This run uses the IHP SG13G2 PDK with a modified .lib file. The gates' delay, capacitance and power values were changed, so the results differ from those of the original IHP SG13G2. The other PDK files (.lef, .gds, wire RC) are unchanged.

===== src/rtl/ir_key_event_ctrl_if.sv =====
// Key-event stream handshake: the controller presents the FIFO head, the consumer accepts it.
interface ir_key_event_ctrl_if;
    logic       evt_valid;
    logic       evt_ready;
    logic [1:0] evt_type;
    logic [7:0] evt_key;

    modport master (output evt_valid, output evt_type, output evt_key, input  evt_ready);
    modport slave  (input  evt_valid, input  evt_type, input  evt_key, output evt_ready);
endinterface


===== src/rtl/ir_key_event_ctrl.sv =====
// Turns NEC receiver frame/repeat pulses into PRESS / REPEAT / RELEASE key events,
// buffered in a small show-ahead FIFO with a valid/ready output.
module ir_key_event_ctrl #(
    parameter int unsigned HOLD_TIMEOUT = 6000000,
    parameter int unsigned RPT_DELAY    = 3,
    parameter int unsigned RPT_RATE     = 2,
    parameter int unsigned FIFO_DEPTH   = 4
) (
    input  logic                 sys_clk,
    input  logic                 sys_rst_n,
    input  logic [19:0]          ir_data,
    input  logic                 ir_data_valid,
    input  logic                 ir_repeat_en,
    input  logic                 clr_overflow,
    output logic                 key_held,
    output logic [7:0]           held_key,
    output logic                 overflow,
    ir_key_event_ctrl_if.master  evt_if
);

    localparam int unsigned TMR_W   = $clog2(HOLD_TIMEOUT + 1);
    localparam int unsigned RPT_MAX = (RPT_DELAY > RPT_RATE) ? RPT_DELAY : RPT_RATE;
    localparam int unsigned RPT_W   = $clog2(RPT_MAX + 1);
    localparam int unsigned PTR_W   = $clog2(FIFO_DEPTH);
    localparam int unsigned CNT_W   = PTR_W + 1;
    localparam int unsigned EVT_W   = 10;

    localparam logic [1:0] EVT_PRESS   = 2'b01;
    localparam logic [1:0] EVT_REPEAT  = 2'b10;
    localparam logic [1:0] EVT_RELEASE = 2'b11;

    localparam logic [TMR_W-1:0] TMR_LAST = TMR_W'(HOLD_TIMEOUT - 1);
    localparam logic [RPT_W-1:0] RPT_DLY  = RPT_W'(RPT_DELAY);
    localparam logic [RPT_W-1:0] RPT_RT   = RPT_W'(RPT_RATE);
    localparam logic [CNT_W-1:0] CNT_FULL = CNT_W'(FIFO_DEPTH);

    typedef enum logic [1:0] {S_IDLE, S_HELD, S_PEND} state_t;

    state_t            state;
    logic [7:0]        pending;
    logic [TMR_W-1:0]  timer;
    logic [RPT_W-1:0]  rpt_cnt;

    logic              push_c;
    logic [1:0]        push_type_c;
    logic [7:0]        push_key_c;

    logic [EVT_W-1:0]  mem [FIFO_DEPTH];
    logic [PTR_W-1:0]  wr_ptr;
    logic [PTR_W-1:0]  rd_ptr;
    logic [CNT_W-1:0]  count;
    logic              evt_valid;
    logic              pop_c;
    logic              wr_en_c;
    logic [CNT_W-1:0]  count_nxt_c;

    // Only the key code byte of the receiver word is meaningful here.
    logic unused_ir_data;
    assign unused_ir_data = ^ir_data[19:8];

    // Event to push this cycle; data_valid outranks repeat, at most one push.
    always_comb begin
        push_c      = 1'b0;
        push_type_c = EVT_PRESS;
        push_key_c  = held_key;
        case (state)
            S_IDLE: begin
                if (ir_data_valid) begin
                    push_c     = 1'b1;
                    push_key_c = ir_data[7:0];
                end
            end
            S_HELD: begin
                if (ir_data_valid) begin
                    push_c      = 1'b1;
                    push_type_c = EVT_RELEASE;
                end else if (ir_repeat_en) begin
                    if (rpt_cnt == RPT_W'(1)) begin
                        push_c      = 1'b1;
                        push_type_c = EVT_REPEAT;
                    end
                end else if (timer == TMR_LAST) begin
                    push_c      = 1'b1;
                    push_type_c = EVT_RELEASE;
                end
            end
            S_PEND: begin
                push_c     = 1'b1;
                push_key_c = ir_data_valid ? ir_data[7:0] : pending;
            end
            default: ;
        endcase
    end

    // Press tracking, repeat pacing and release-by-timeout.
    always_ff @(posedge sys_clk or negedge sys_rst_n) begin
        if (!sys_rst_n) begin
            state    <= S_IDLE;
            pending  <= '0;
            timer    <= '0;
            rpt_cnt  <= '0;
            key_held <= 1'b0;
            held_key <= '0;
        end else begin
            case (state)
                S_IDLE: begin
                    if (ir_data_valid) begin
                        held_key <= ir_data[7:0];
                        rpt_cnt  <= RPT_DLY;
                        timer    <= '0;
                        key_held <= 1'b1;
                        state    <= S_HELD;
                    end
                end
                S_HELD: begin
                    if (ir_data_valid) begin
                        pending <= ir_data[7:0];
                        state   <= S_PEND;
                    end else if (ir_repeat_en) begin
                        timer   <= '0;
                        rpt_cnt <= (rpt_cnt == RPT_W'(1)) ? RPT_RT : rpt_cnt - RPT_W'(1);
                    end else if (timer == TMR_LAST) begin
                        timer    <= '0;
                        key_held <= 1'b0;
                        state    <= S_IDLE;
                    end else begin
                        timer <= timer + TMR_W'(1);
                    end
                end
                S_PEND: begin
                    pending  <= push_key_c;
                    held_key <= push_key_c;
                    rpt_cnt  <= RPT_DLY;
                    timer    <= '0;
                    state    <= S_HELD;
                end
                default: state <= S_IDLE;
            endcase
        end
    end

    // A push coinciding with a pop always fits, even when the FIFO is full.
    assign pop_c       = evt_valid && evt_if.evt_ready;
    assign wr_en_c     = push_c && ((count != CNT_FULL) || pop_c);
    assign count_nxt_c = count + CNT_W'(wr_en_c) - CNT_W'(pop_c);

    always_ff @(posedge sys_clk or negedge sys_rst_n) begin
        if (!sys_rst_n) begin
            for (int i = 0; i < int'(FIFO_DEPTH); i++) mem[i] <= '0;
            wr_ptr    <= '0;
            rd_ptr    <= '0;
            count     <= '0;
            evt_valid <= 1'b0;
            overflow  <= 1'b0;
        end else begin
            if (wr_en_c) begin
                mem[wr_ptr] <= {push_type_c, push_key_c};
                wr_ptr      <= wr_ptr + PTR_W'(1);
            end
            if (pop_c) rd_ptr <= rd_ptr + PTR_W'(1);
            count     <= count_nxt_c;
            evt_valid <= (count_nxt_c != '0);
            if (push_c && !wr_en_c) overflow <= 1'b1;
            else if (clr_overflow)  overflow <= 1'b0;
        end
    end

    assign evt_if.evt_valid = evt_valid;
    assign evt_if.evt_type  = mem[rd_ptr][9:8];
    assign evt_if.evt_key   = mem[rd_ptr][7:0];

endmodule

===== src/flat_wrapper.sv =====
// flat-port wrapper written by rule: the top's interface ports become plain ports
module ir_key_event_ctrl_flat 
#(
    parameter int unsigned HOLD_TIMEOUT = 6000000,
    parameter int unsigned RPT_DELAY    = 3,
    parameter int unsigned RPT_RATE     = 2,
    parameter int unsigned FIFO_DEPTH   = 4
)
  (sys_clk, sys_rst_n, ir_data, ir_data_valid, ir_repeat_en, clr_overflow, key_held, held_key, overflow, evt_if_evt_valid, evt_if_evt_type, evt_if_evt_key, evt_if_evt_ready);
  ir_key_event_ctrl_if evt_if_i ();
  input  logic sys_clk;
  input  logic sys_rst_n;
  input  logic [19:0] ir_data;
  input  logic ir_data_valid;
  input  logic ir_repeat_en;
  input  logic clr_overflow;
  output logic key_held;
  output logic [7:0] held_key;
  output logic overflow;
  output wire logic [$bits(evt_if_i.evt_valid)-1:0] evt_if_evt_valid;
  output wire logic [$bits(evt_if_i.evt_type)-1:0] evt_if_evt_type;
  output wire logic [$bits(evt_if_i.evt_key)-1:0] evt_if_evt_key;
  input wire logic [$bits(evt_if_i.evt_ready)-1:0] evt_if_evt_ready;
  assign evt_if_evt_valid = evt_if_i.evt_valid;
  assign evt_if_evt_type = evt_if_i.evt_type;
  assign evt_if_evt_key = evt_if_i.evt_key;
  assign evt_if_i.evt_ready = evt_if_evt_ready;
  ir_key_event_ctrl #(.HOLD_TIMEOUT(HOLD_TIMEOUT), .RPT_DELAY(RPT_DELAY), .RPT_RATE(RPT_RATE), .FIFO_DEPTH(FIFO_DEPTH)) u_core (.sys_clk(sys_clk), .sys_rst_n(sys_rst_n), .ir_data(ir_data), .ir_data_valid(ir_data_valid), .ir_repeat_en(ir_repeat_en), .clr_overflow(clr_overflow), .key_held(key_held), .held_key(held_key), .overflow(overflow), .evt_if(evt_if_i));
endmodule

===== config.mk =====
export PLATFORM = ihp-sg13g2
export DESIGN_NAME = ir_key_event_ctrl_flat
export DESIGN_NICKNAME = d
export VERILOG_FILES = /design/src/rtl/ir_key_event_ctrl_if.sv /design/src/rtl/ir_key_event_ctrl.sv /design/src/flat_wrapper.sv
export SDC_FILE = /design/constraint.sdc
export NUM_CORES = 1
export LEC_CHECK = 0
export BUFFER_PORTS_ARGS = -buffer_cell sg13g2_buf_2
export CAP_MARGIN = 5
export CORE_MARGIN = 20
export CORE_UTILIZATION = 55
export DETAILED_ROUTE_END_ITERATION = 8
export GPL_TIMING_DRIVEN = 0
export LIB_FILES = /design/modified/sg13g2_stdcell_typ_1p20V_25C.lib
export MAX_ROUTING_LAYER = Metal4
export PLACE_DENSITY = 0.77
export SETUP_SLACK_MARGIN = 0.15
export SYNTH_ARGS = -nofsm -noshare
export SYNTH_HDL_FRONTEND = slang
export SYNTH_SLANG_ARGS = --single-unit

===== constraint.sdc =====
create_clock -name sys_clk -period 2.2 [get_ports sys_clk]
set_clock_uncertainty 0.05 [all_clocks]
set_input_delay 0.11 -clock sys_clk [delete_from_list [all_inputs] [get_ports sys_clk]]
set_output_delay 0.11 -clock sys_clk [all_outputs]
set_load 0.005 [all_outputs]

===== ihp-sg13g2_excerpts/config.mk =====
# Excerpt of ihp-sg13g2/config.mk
# The design's config.mk overrides what is set with ?=.
export DONT_USE_CELLS += \
sg13g2_lgcp_1 \
sg13g2_sighold \
sg13g2_slgcp_1 \
sg13g2_dfrbp_2
export MIN_ROUTING_LAYER    ?= Metal2
export MAX_ROUTING_LAYER    ?= Metal5

===== ihp-sg13g2_excerpts/tech.lef =====
# Excerpt of ihp-sg13g2/lef/sg13g2_tech.lef
LAYER Metal2
  TYPE ROUTING ;
  DIRECTION VERTICAL ;
  PITCH 0.48 ;
  WIDTH 0.20 ;
END Metal2
LAYER Metal3
  TYPE ROUTING ;
  DIRECTION HORIZONTAL ;
  PITCH 0.42 ;
  WIDTH 0.20 ;
END Metal3
LAYER Metal4
  TYPE ROUTING ;
  DIRECTION VERTICAL ;
  PITCH 0.48 ;
  WIDTH 0.20 ;
END Metal4
LAYER Metal5
  TYPE ROUTING ;
  DIRECTION HORIZONTAL ;
  PITCH 0.42 ;
  WIDTH 0.20 ;
END Metal5
# Excerpt of ihp-sg13g2/lef/sg13g2_stdcell.lef
SITE CoreSite
  CLASS CORE ;
  SIZE 0.48 BY 3.78 ;
END CoreSite

===== ihp-sg13g2_excerpts/setRC.tcl =====
# Excerpt of ihp-sg13g2/setRC.tcl
# kohm/um and pF/um, for estimates until the routed wires are extracted.
set_layer_rc -layer Metal2 -resistance 2.53519E-03 -capacitance 1.69121E-04
set_layer_rc -layer Metal3 -resistance 1.54329E-03 -capacitance 1.82832E-04
set_layer_rc -layer Metal4 -resistance 6.31424E-04 -capacitance 1.66454E-04
set_layer_rc -layer Metal5 -resistance 6.84051E-04 -capacitance 8.57431E-05
set_wire_rc -signal -resistance 2.07259E-03 -capacitance 1.73072E-04
set_wire_rc -clock -resistance 2.48603E-03 -capacitance 1.44812E-04

===== ihp-sg13g2_excerpts/modified/cells.lib =====
/* Modified .lib (not the original IHP SG13G2 values) */
/* Excerpt of the modified library that the flow read. It holds, for a selection of cell families,
   the type with the most total area after synthesis. Some cells of the worst setup path after
   layout are included. Delay tables are given for some arcs of that path, cut to the rows and
   columns near its slews and loads. Of an arc's conditions, only those that set its delay on the
   path are kept. The other tables are samples, cut to their first index points. Everything else is
   left out. */
/* /design/modified/sg13g2_stdcell_typ_1p20V_25C.lib (modified) */
library (sg13g2_stdcell_typ_1p20V_25C) {
  delay_model : table_lookup;
  capacitive_load_unit (1,pf);
  leakage_power_unit : "1pW";
  time_unit : "1ns";
  voltage_unit : "1V";
  nom_voltage : 1.2;
  power_lut_template (POWER_7x7ds1) {
    variable_1 : input_transition_time;
    variable_2 : total_output_net_capacitance;
  }
  lu_table_template (TIMING_DELAY_7x7ds1) {
    variable_1 : input_net_transition;
    variable_2 : total_output_net_capacitance;
  }
  power_lut_template (passive_POWER_7x1ds1) {
    variable_1 : input_transition_time;
  }
  cell (sg13g2_a21oi_2) {
    area : 14.5152;
    pin (Y) {
      direction : "output";
      function : "!((A1*A2)+B1)";
      timing () {
        related_pin : "A2";
        timing_sense : negative_unate;
        timing_type : combinational;
        cell_rise (TIMING_DELAY_7x7ds1) {
          index_1 ("0.174, 0.3294, 0.6408");
          index_2 ("0.001, 0.0468, 0.078");
          values ( \
            "0.0623932, 0.162816, 0.223128", \
            "0.0759284, 0.195268, 0.259373", \
            "0.0919809, 0.247148, 0.321442" \
          );
        }
      }
    }
    pin (A1) {
      direction : "input";
      capacitance : 0.00715004;
      rise_capacitance : 0.00708248;
      fall_capacitance : 0.00721759;
    }
    pin (A2) {
      direction : "input";
      capacitance : 0.00747874;
      rise_capacitance : 0.00759077;
      fall_capacitance : 0.00736672;
    }
    pin (B1) {
      direction : "input";
      capacitance : 0.00693734;
      rise_capacitance : 0.00711143;
      fall_capacitance : 0.00676323;
    }
  }
  cell (sg13g2_a22oi_1) {
    area : 10.8486;
    cell_leakage_power : 234.682;
    pin (Y) {
      direction : "output";
      function : "!((A1*A2)+(B1*B2))";
    }
    pin (A1) {
      direction : "input";
      capacitance : 0.00381744;
      rise_capacitance : 0.0037891;
      fall_capacitance : 0.00384578;
    }
    pin (A2) {
      direction : "input";
      capacitance : 0.0038077;
      rise_capacitance : 0.00387088;
      fall_capacitance : 0.00374453;
    }
    pin (B1) {
      direction : "input";
      capacitance : 0.00373658;
      rise_capacitance : 0.00390531;
      fall_capacitance : 0.00356786;
    }
    pin (B2) {
      direction : "input";
      capacitance : 0.00370893;
      rise_capacitance : 0.00378691;
      fall_capacitance : 0.00363096;
    }
  }
  cell (sg13g2_and4_1) {
    area : 14.5152;
    cell_leakage_power : 161.024;
    pin (X) {
      direction : "output";
      function : "(A*B*C*D)";
      timing () {
        related_pin : "D";
        timing_sense : positive_unate;
        timing_type : combinational;
        cell_rise (TIMING_DELAY_7x7ds1) {
          index_1 ("0.0186, 0.0966, 0.174");
          index_2 ("0.001, 0.0234, 0.039");
          values ( \
            "0.162016, 0.258117, 0.310929", \
            "0.194438, 0.290984, 0.343648", \
            "0.218251, 0.31601, 0.368661" \
          );
        }
      }
    }
    pin (A) {
      direction : "input";
      capacitance : 0.00265414;
      rise_capacitance : 0.00263917;
      fall_capacitance : 0.00266912;
    }
    pin (B) {
      direction : "input";
      capacitance : 0.00279528;
      rise_capacitance : 0.00283389;
      fall_capacitance : 0.00275667;
    }
    pin (C) {
      direction : "input";
      capacitance : 0.00279013;
      rise_capacitance : 0.00283917;
      fall_capacitance : 0.0027411;
    }
    pin (D) {
      direction : "input";
      capacitance : 0.00279905;
      rise_capacitance : 0.00285865;
      fall_capacitance : 0.00273943;
    }
  }
  cell (sg13g2_buf_1) {
    area : 7.2576;
    pin (X) {
      direction : "output";
      function : "A";
      timing () {
        related_pin : "A";
        timing_sense : positive_unate;
        timing_type : combinational;
        cell_fall (TIMING_DELAY_7x7ds1) {
          index_1 ("0.0186, 0.0966");
          index_2 ("0.039, 0.0648");
          values ( \
            "0.159907, 0.224188", \
            "0.198335, 0.262668" \
          );
        }
      }
    }
    pin (A) {
      direction : "input";
      capacitance : 0.00201442;
      rise_capacitance : 0.00204053;
      fall_capacitance : 0.0019883;
    }
  }
  cell (sg13g2_buf_8) {
    area : 23.5872;
    cell_leakage_power : 893.57;
    pin (X) {
      direction : "output";
      function : "A";
    }
    pin (A) {
      direction : "input";
      capacitance : 0.00762354;
      rise_capacitance : 0.00775088;
      fall_capacitance : 0.00749622;
    }
  }
  cell (sg13g2_dfrbpq_1) {
    area : 48.9888;
    cell_leakage_power : 617.724;
    pin (Q) {
      direction : "output";
      function : "IQ";
      timing () {
        related_pin : "CLK";
        timing_sense : non_unate;
        timing_type : rising_edge;
        cell_rise (TIMING_DELAY_7x7ds1) {
          index_1 ("0.0186, 0.0966, 0.174");
          index_2 ("0.001, 0.0234");
          values ( \
            "0.126613, 0.17946", \
            "0.157045, 0.210359", \
            "0.177837, 0.231053" \
          );
        }
      }
    }
    pin (CLK) {
      direction : "input";
      capacitance : 0.00274198;
      rise_capacitance : 0.00293966;
      fall_capacitance : 0.00251136;
      internal_power () {
        rise_power (passive_POWER_7x1ds1) {
          index_1 ("0.0186, 0.0966, 0.174");
          values ( \
            "0.00872697, 0.0084218, 0.00844265" \
          );
        }
      }
    }
    pin (D) {
      direction : "input";
      capacitance : 0.00140542;
      rise_capacitance : 0.00139543;
      fall_capacitance : 0.00141542;
    }
    pin (RESET_B) {
      direction : "input";
      capacitance : 0.00503579;
      rise_capacitance : 0.00504562;
      fall_capacitance : 0.0050276;
    }
    ff (IQ,IQN) {
      clear : "RESET_B'";
      clocked_on : "CLK";
      next_state : "D";
    }
  }
  cell (sg13g2_inv_1) {
    area : 5.4432;
    cell_leakage_power : 57.9629;
    pin (Y) {
      direction : "output";
      function : "!(A)";
      timing () {
        related_pin : "A";
        timing_sense : negative_unate;
        timing_type : combinational;
        cell_rise (TIMING_DELAY_7x7ds1) {
          index_1 ("0.0186, 0.0966, 0.174");
          index_2 ("0.001, 0.0234, 0.039");
          values ( \
            "0.01748, 0.0721624, 0.108916", \
            "0.0338584, 0.108272, 0.146491", \
            "0.0420404, 0.136876, 0.179551" \
          );
        }
      }
    }
    pin (A) {
      direction : "input";
      capacitance : 0.0025807;
      rise_capacitance : 0.00262728;
      fall_capacitance : 0.00253414;
    }
  }
  cell (sg13g2_mux2_1) {
    area : 18.144;
    cell_leakage_power : 342.411;
    pin (X) {
      direction : "output";
      function : "(!S*A0)+(S*A1)";
      timing () {
        related_pin : "S";
        timing_sense : negative_unate;
        timing_type : combinational;
        when : "(A0 * !A1)";
        cell_fall (TIMING_DELAY_7x7ds1) {
          index_1 ("0.174, 0.3294, 0.6408");
          index_2 ("0.001, 0.0234, 0.039");
          values ( \
            "0.220323, 0.295434, 0.336928", \
            "0.255111, 0.33033, 0.37171", \
            "0.305995, 0.381241, 0.422729" \
          );
        }
      }
      internal_power () {
        related_pin : "S";
        rise_power (POWER_7x7ds1) {
          index_1 ("0.0186, 0.0966, 0.174");
          index_2 ("0.001, 0.0234");
          values ( \
            "0.0061722, 0.00643101", \
            "0.00611009, 0.00635578", \
            "0.00608888, 0.00628642" \
          );
        }
      }
    }
    pin (A0) {
      direction : "input";
      capacitance : 0.00258591;
      rise_capacitance : 0.0026254;
      fall_capacitance : 0.00254641;
    }
    pin (A1) {
      direction : "input";
      capacitance : 0.00268269;
      rise_capacitance : 0.00272202;
      fall_capacitance : 0.00264336;
    }
    pin (S) {
      direction : "input";
      capacitance : 0.00469679;
      rise_capacitance : 0.00473983;
      fall_capacitance : 0.00465375;
    }
  }
  cell (sg13g2_nand2_1) {
    area : 7.2576;
    cell_leakage_power : 68.2463;
    pin (Y) {
      direction : "output";
      function : "!(A*B)";
    }
    pin (A) {
      direction : "input";
      capacitance : 0.00268391;
      rise_capacitance : 0.00272271;
      fall_capacitance : 0.00264512;
    }
    pin (B) {
      direction : "input";
      capacitance : 0.00276965;
      rise_capacitance : 0.00287931;
      fall_capacitance : 0.00265999;
    }
  }
  cell (sg13g2_nand4_1) {
    area : 10.8864;
    pin (Y) {
      direction : "output";
      function : "!(A*B*C*D)";
      timing () {
        related_pin : "A";
        timing_sense : negative_unate;
        timing_type : combinational;
        cell_fall (TIMING_DELAY_7x7ds1) {
          index_1 ("0.0186, 0.0966");
          index_2 ("0.001, 0.0234");
          values ( \
            "0.040571, 0.167709", \
            "0.0591315, 0.191346" \
          );
        }
      }
    }
    pin (A) {
      direction : "input";
      capacitance : 0.00267006;
      rise_capacitance : 0.0026993;
      fall_capacitance : 0.00264081;
    }
    pin (B) {
      direction : "input";
      capacitance : 0.00279962;
      rise_capacitance : 0.00288949;
      fall_capacitance : 0.00270973;
    }
    pin (C) {
      direction : "input";
      capacitance : 0.00281704;
      rise_capacitance : 0.00291873;
      fall_capacitance : 0.00271534;
    }
    pin (D) {
      direction : "input";
      capacitance : 0.00278939;
      rise_capacitance : 0.00290278;
      fall_capacitance : 0.002676;
    }
  }
  cell (sg13g2_nor2_1) {
    area : 7.2576;
    cell_leakage_power : 70.485;
    pin (Y) {
      direction : "output";
      function : "!(A+B)";
      timing () {
        related_pin : "A";
        timing_sense : negative_unate;
        timing_type : combinational;
        cell_rise (TIMING_DELAY_7x7ds1) {
          index_1 ("0.0186, 0.0966");
          index_2 ("0.001, 0.0234, 0.039");
          values ( \
            "0.0327194, 0.134875, 0.204903", \
            "0.0511763, 0.159151, 0.229414" \
          );
        }
      }
    }
    pin (A) {
      direction : "input";
      capacitance : 0.0026758;
      rise_capacitance : 0.00265072;
      fall_capacitance : 0.00270088;
    }
    pin (B) {
      direction : "input";
      capacitance : 0.00256877;
      rise_capacitance : 0.00263364;
      fall_capacitance : 0.0025039;
    }
  }
  cell (sg13g2_o21ai_1) {
    area : 9.072;
    cell_leakage_power : 124.107;
    pin (Y) {
      direction : "output";
      function : "!((A1+A2)*B1)";
      timing () {
        related_pin : "A1";
        timing_sense : negative_unate;
        timing_type : combinational;
        cell_rise (TIMING_DELAY_7x7ds1) {
          index_1 ("0.0186, 0.0966, 0.174");
          index_2 ("0.001, 0.0234, 0.039");
          values ( \
            "0.0534732, 0.178902, 0.264787", \
            "0.0762786, 0.204826, 0.290938", \
            "0.0911072, 0.227012, 0.313439" \
          );
        }
      }
    }
    pin (A1) {
      direction : "input";
      capacitance : 0.00357384;
      rise_capacitance : 0.00367203;
      fall_capacitance : 0.00347566;
    }
    pin (A2) {
      direction : "input";
      capacitance : 0.00354104;
      rise_capacitance : 0.00373919;
      fall_capacitance : 0.00334288;
    }
    pin (B1) {
      direction : "input";
      capacitance : 0.00340221;
      rise_capacitance : 0.0034976;
      fall_capacitance : 0.00330682;
    }
  }
  cell (sg13g2_or2_1) {
    area : 9.072;
    cell_leakage_power : 173.491;
    pin (X) {
      direction : "output";
      function : "(A+B)";
      timing () {
        related_pin : "A";
        timing_sense : positive_unate;
        timing_type : combinational;
        cell_rise (TIMING_DELAY_7x7ds1) {
          index_1 ("0.0186, 0.0966, 0.174");
          index_2 ("0.001, 0.0234, 0.039");
          values ( \
            "0.0428387, 0.0929792, 0.125988", \
            "0.0710831, 0.121621, 0.154671", \
            "0.0892977, 0.140497, 0.173515" \
          );
        }
      }
    }
    pin (A) {
      direction : "input";
      capacitance : 0.00239469;
      rise_capacitance : 0.00238552;
      fall_capacitance : 0.00240384;
    }
    pin (B) {
      direction : "input";
      capacitance : 0.00222821;
      rise_capacitance : 0.00227849;
      fall_capacitance : 0.00217791;
    }
  }
  cell (sg13g2_xor2_1) {
    area : 14.5152;
    cell_leakage_power : 227.325;
    pin (X) {
      direction : "output";
      function : "(A^B)";
      timing () {
        related_pin : "A";
        timing_sense : non_unate;
        timing_type : combinational;
        cell_rise (TIMING_DELAY_7x7ds1) {
          index_1 ("0.0186, 0.0966, 0.174");
          index_2 ("0.001, 0.0234");
          values ( \
            "0.073995, 0.24024", \
            "0.110048, 0.281946", \
            "0.132111, 0.317054" \
          );
        }
      }
      internal_power () {
        related_pin : "B";
        rise_power (POWER_7x7ds1) {
          index_1 ("0.0186, 0.0966, 0.174");
          index_2 ("0.001, 0.0234");
          values ( \
            "0.00578881, 0.00544772", \
            "0.00522111, 0.00517589", \
            "0.00509431, 0.00511157" \
          );
        }
      }
    }
    pin (A) {
      direction : "input";
      capacitance : 0.00666451;
      rise_capacitance : 0.00674383;
      fall_capacitance : 0.00658518;
    }
    pin (B) {
      direction : "input";
      capacitance : 0.00595731;
      rise_capacitance : 0.00605145;
      fall_capacitance : 0.00586316;
    }
  }
}

(results with the modified .lib)
== Cells and area after synthesis, for the excerpt's cell types ==
{| class="wikitable"
|+ Instances and area
! cell type !! count !! total area (um^2)
|-
| dfrbpq_1 || 93 || 4556.0
|-
| mux2_1 || 49 || 889.1
|-
| xor2_1 || 16 || 232.2
|-
| nand2_1 || 30 || 217.7
|-
| o21ai_1 || 24 || 217.7
|-
| buf_8 || 9 || 212.3
|-
| nor2_1 || 25 || 181.4
|-
| buf_1 || 20 || 145.2
|-
| a22oi_1 || 11 || 119.3
|-
| nand4_1 || 10 || 108.9
|-
| and4_1 || 7 || 101.6
|-
| a21oi_2 || 5 || 72.6
|-
| inv_1 || 8 || 43.5
|-
| or2_1 || 3 || 27.2
|-
| types not in the excerpt (19) || 99 || 1297.3
|-
| total || 409 || 8422.0
|}

== Worst setup path after layout, arc by arc ==
Extracted parasitics: loads include the wires, and delays are computed at the effective capacitance, not at the whole load.

* Kind: flip-flop to flip-flop
* Launch clock arrival: 0.3629 ns

{| class="wikitable"
|+ Arc by arc
! cell type !! pins !! edges !! wire delay to the input (ns) !! input transition (ns) !! load (pF) !! arc delay (ns) !! output arrival (ns)
|-
| dfrbpq_1 || CLK to Q || rise to rise || 0.0000 || 0.0395 || 0.0083 || 0.1520 || 0.5149
|-
| buf_8 || A to X || rise to rise || 0.0001 || 0.0353 || 0.0275 || 0.0832 || 0.5982
|-
| and4_1 || D to X || rise to rise || 0.0001 || 0.0304 || 0.0084 || 0.1988 || 0.7971
|-
| and4_1 || D to X || rise to rise || 0.0001 || 0.0670 || 0.0136 || 0.2363 || 1.0335
|-
| nand4_1 || A to Y || rise to fall || 0.0002 || 0.0906 || 0.0063 || 0.0887 || 1.1224
|-
| buf_4 || A to X || fall to fall || 0.0001 || 0.0844 || 0.0131 || 0.1148 || 1.2372
|-
| buf_1 || A to X || fall to fall || 0.0001 || 0.0301 || 0.0574 || 0.2109 || 1.4482
|-
| a21oi_2 || A2 to Y || fall to rise || 0.0006 || 0.2032 || 0.0083 || 0.0814 || 1.5302
|-
| buf_8 || A to X || rise to rise || 0.0001 || 0.0505 || 0.0262 || 0.0909 || 1.6212
|-
| buf_1 || A to X || rise to rise || 0.0003 || 0.0306 || 0.0664 || 0.2685 || 1.8900
|-
| mux2_1 || S to X || rise to fall || 0.0008 || 0.3067 || 0.0050 || 0.2635 || 2.1544
|}

* Arrival: 2.1544 ns
* Data required time: 2.4167 ns
* Slack: 0.2623 ns

(results with the modified .lib)
==> impl_metrics.py <==
metrics = {
    "power": {
        "pwr_density_cell_nw_per_um2": 488,
        "share_seq_of_total_power": 0.558,
        "power.leakage_nw": 602,
        "power_internal_mw": 3.30,
        "clock_power_share": 0.150,
        "power.share.combinational": 0.292,
        "net-switching-power_mw": 1.37,
        "vdd_drop_max_v": 0.0109,
        "switching_share": 0.292,
    },
    "run": {
        "drv.max_cap_violation_count": 0,
    },
    "sta": {
        "maxSlewHeadroom": 0.843,
        "achievable-frequency_ghz": 0.516,
        "finalCritPeriodShare": 0.881,
        "max_fanout_violation_count": 1,
        "slew_viol_final": 0,
        "worst-slew-pin-transition_ns": 0.395,
        "final_hold_viol_count": 0,
        "report.final.setup_viol": 0,
        "grt_setup_unrepaired": "no",
        "worst_hold_slack_ns": 0.182,
        "final_period_minus_worst_setup_slack_ns": 1.94,
        "totalNegativeSetupSlack_ns": 0,
    },
    "clocking": {
        "post_cts.repair.setup_buffers": 0,
        "cts-htree-levels": 4,
        "clkSlewWorstSetupHoldPaths_ns": 0.04,
        "clock_tree_from_tritoncts": "done",
        "worst_skew_pair.late_latency_ns": 0.37,
        "cts-root-buf": "sg13g2_buf_4",
        "cts_inserted_buffers": 17,
        "ctsLongestPathBuffers": 2,
        "clock-sinks": 93,
    },
    "placed_design": {
        "placed_area_um2": 8950,
        "numPortBuffers": 32,
        "place.gp.congestion": 0.569,
        "place.detailed.instances": 474,
        "dp_hpwl_um": 10800,
    },
    "grt": {
        "grt_remaining_overflow": 0,
        "grt_pass1_vias": 3615,
        "largest_net_degree_at_the_start_of_global_routing": 17,
        "grt_first_pass_wirelength_um": 23000,
        "grt_usage": 0.105,
        "antenna_found_initial": 0,
    },
    "detailed_routing": {
        "vias": 3355,
        "antenna_left": 0,
        "viasPerCell": 6.63,
        "route.detailed.drc": 0,
        "dr.pass1.iters": 4,
        "wirelength_um": 14300,
        "dr.first_iter.drc_count": 168,
        "routed_wire_length_per_instance_um": 28.3,
    },
    "synth": {
        "avgSynthCellArea_um2": 20.6,
        "yosysSeqAreaShare": 0.541,
        "summed_instance_area_of_the_synthesized_netlist_um2": 8420,
        "synth-warning-count": 1,
        "syn-instance-count": 409,
        "synth_cell_type_count": 33,
        "synth_top_flop_cell": "sg13g2_dfrbpq_1",
        "ys_ff_latch": 93,
        "syn-num-nets": 435,
    },
    "die": {
        "floorplan.die_area_um2": 26800,
        "top_level_ports": 47,
        "floorplan.core_area_um2": 14900,
        "well_taps": 0,
        "dieWidth_um": 164,
        "initial_core_util": 0.564,
        "die_height_um": 164,
        "rows": 32,
    },
    "final_layout": {
        "drive_gt1_frac": 0.148,
        "final_cell_mix": "sg13g2_dfrbpq_1, sg13g2_buf_1, sg13g2_mux2_1",
        "final_cell_area_um2": 9560,
        "num-nets-final": 531,
        "layout.cells.most_common": "sg13g2_dfrbpq_1",
        "fillCellCount": 687,
        "antenna-diode-count": 0,
        "final_cells": 506,
        "area_growth_syn_to_layout_pct": 13.5,
    },
    "critical_path": {
        "ff2ff_path_depth": 10,
        "critical_path.startpoint_type": "flop",
        "critPathCaptureType": "flop",
        "critical_path.max_fanout": 8,
        "crit-reg2reg-capture": "u_core.mem[32]",
        "critical_path_class": "reg -> reg",
        "critical_path_data_required_time_ns": 2.42,
        "worstPathArrival_ns": 2.15,
        "ff2ff_setup_slack_ns": 0.26,
        "rr_startpoint": "u_core.timer[15]",
    },
    "status": {
        "run_status": "finished, violations left",
        "failed_checks": "fanout limit",
    },
    "hold_path": {
        "min_path_type": "in -> async",
    },
}
[power groups by stage]
stage	Sequential (mW)	Clock [mW]	Combinational (mW)
3_3_place_gp	2.61	0	1.27
2_1_floorplan	2.57	0	0.916
5_1_grt	2.65	0.780	1.50
4_1_cts	2.61	0.715	1.37
3_5_place_dp	2.63	0	1.35
6_report	2.60	0.702	1.36
[critical path, stage by stage (launching register included)]
cell             delay [ns]
sg13g2_dfrbpq_1        0.15
sg13g2_buf_8           0.08
sg13g2_and4_1          0.20
sg13g2_and4_1          0.24
sg13g2_nand4_1         0.09
sg13g2_buf_4           0.11
sg13g2_buf_1           0.21
sg13g2_a21oi_2         0.08
sg13g2_buf_8           0.09
sg13g2_buf_1           0.27
sg13g2_mux2_1          0.26
[Yosys cell counts (all sizes together) (2+ instances only)]
cell type,number,area (µm²)
nand2b,6,54.4
a22oi,11,119
nand3b,5,63.5
buf,36,426
xor2,16,232
and4,7,102
mux4,10,381
or2,3,27.2
nor2,26,192
and3,8,102
nand4,10,109
o21ai,24,218
nor3,5,45.4
nor4,6,65.3
nor2b,7,63.5
inv,8,43.5
mux2,49,889
nand3,17,154
nand2,30,218
a21oi,14,154
dfrbpq,93,4560
and2,9,81.6
xnor2,4,58.1
or3,2,25.4
[timing repair]
item                                    4_1_cts  5_1_grt
endpoints found under the setup margin        0       11
hold endpoints to repair                     15        0
hold buffers                                 12        0
resized for setup                             0        3
[registers in the layout, indices dropped and copies added, names as in the netlist]
| signal | count |
|---|---|
| u_core.held_key | 8 |
| u_core.rpt_cnt | 2 |
| u_core.state | 2 |
| u_core.rd_ptr | 2 |
| u_core.key_held | 1 |
| u_core.timer | 23 |
| u_core.mem | 40 |
| u_core.evt_if.evt_valid | 1 |
| u_core.wr_ptr | 2 |
| u_core.overflow | 1 |
| u_core.count | 3 |
| u_core.pending | 8 |
[area by class of cell]
cell class / count / area (µm²) / area share
buffer: 36 / 426 / 0.0446
clock buffer: 17 / 392 / 0.0410
clock inverter: 3 / 16.3 / 0.00171
inverter: 8 / 43.5 / 0.00455
multi-input combinational: 272 / 3400 / 0.355
sequential: 93 / 4560 / 0.476
timing repair buffer: 77 / 731 / 0.0765
[layer usage]
layer | GRT usage | vias up | wire [µm]
Metal2 | 0.196 | 1580 | 7710
Metal1 | - | 1721 | -
Metal3 | 0.114 | 54 | 6150
Metal4 | 0.00120 | 0 | 469
Metal5 | - | - | 0
[through the flow]
| stage | utilization | power (mW) | setup WS (ns) |
|---|---|---|---|
| floorplan | - | 3.48 | 0.938 |
| global placement | 0.584 | 3.88 | 0.604 |
| detailed placement | 0.600 | 3.98 | 0.262 |
| CTS | 0.640 | 4.69 | 0.238 |
| global route | 0.641 | 4.93 | 0.181 |
| finish | 0.641 | 4.67 | 0.262 |
[worst max-delay path by stage]
stage	from	endpoint	slack, ns	cells after the start
6_report	u_core.timer[15]	u_core.mem[32]	0.26	10
4_1_cts	u_core.timer[15]	u_core.mem[3]	0.24	10
5_1_grt	u_core.timer[15]	u_core.mem[32]	0.18	10
3_5_place_dp	u_core.timer[15]	u_core.mem[8]	0.26	10
2_1_floorplan	u_core.timer[15]	u_core.mem[18]	0.94	8
3_3_place_gp	sys_rst_n	u_core.pending[6]	0.60	1
[logic make-up (layout without fill, tap and decap cells)]
kind of cell,after synthesis,after routing,synth area share
DFF,93,93,0.541
xor gates and xnor gates,20,20,0.0345
AOI/OAI and AO/OA,51,51,0.0616
muxes,59,59,0.151
buffers and inverters,44,141,0.0558
and+or+nand+nor,142,142,0.156
Note: power is estimated with default switching activity, not from simulation.
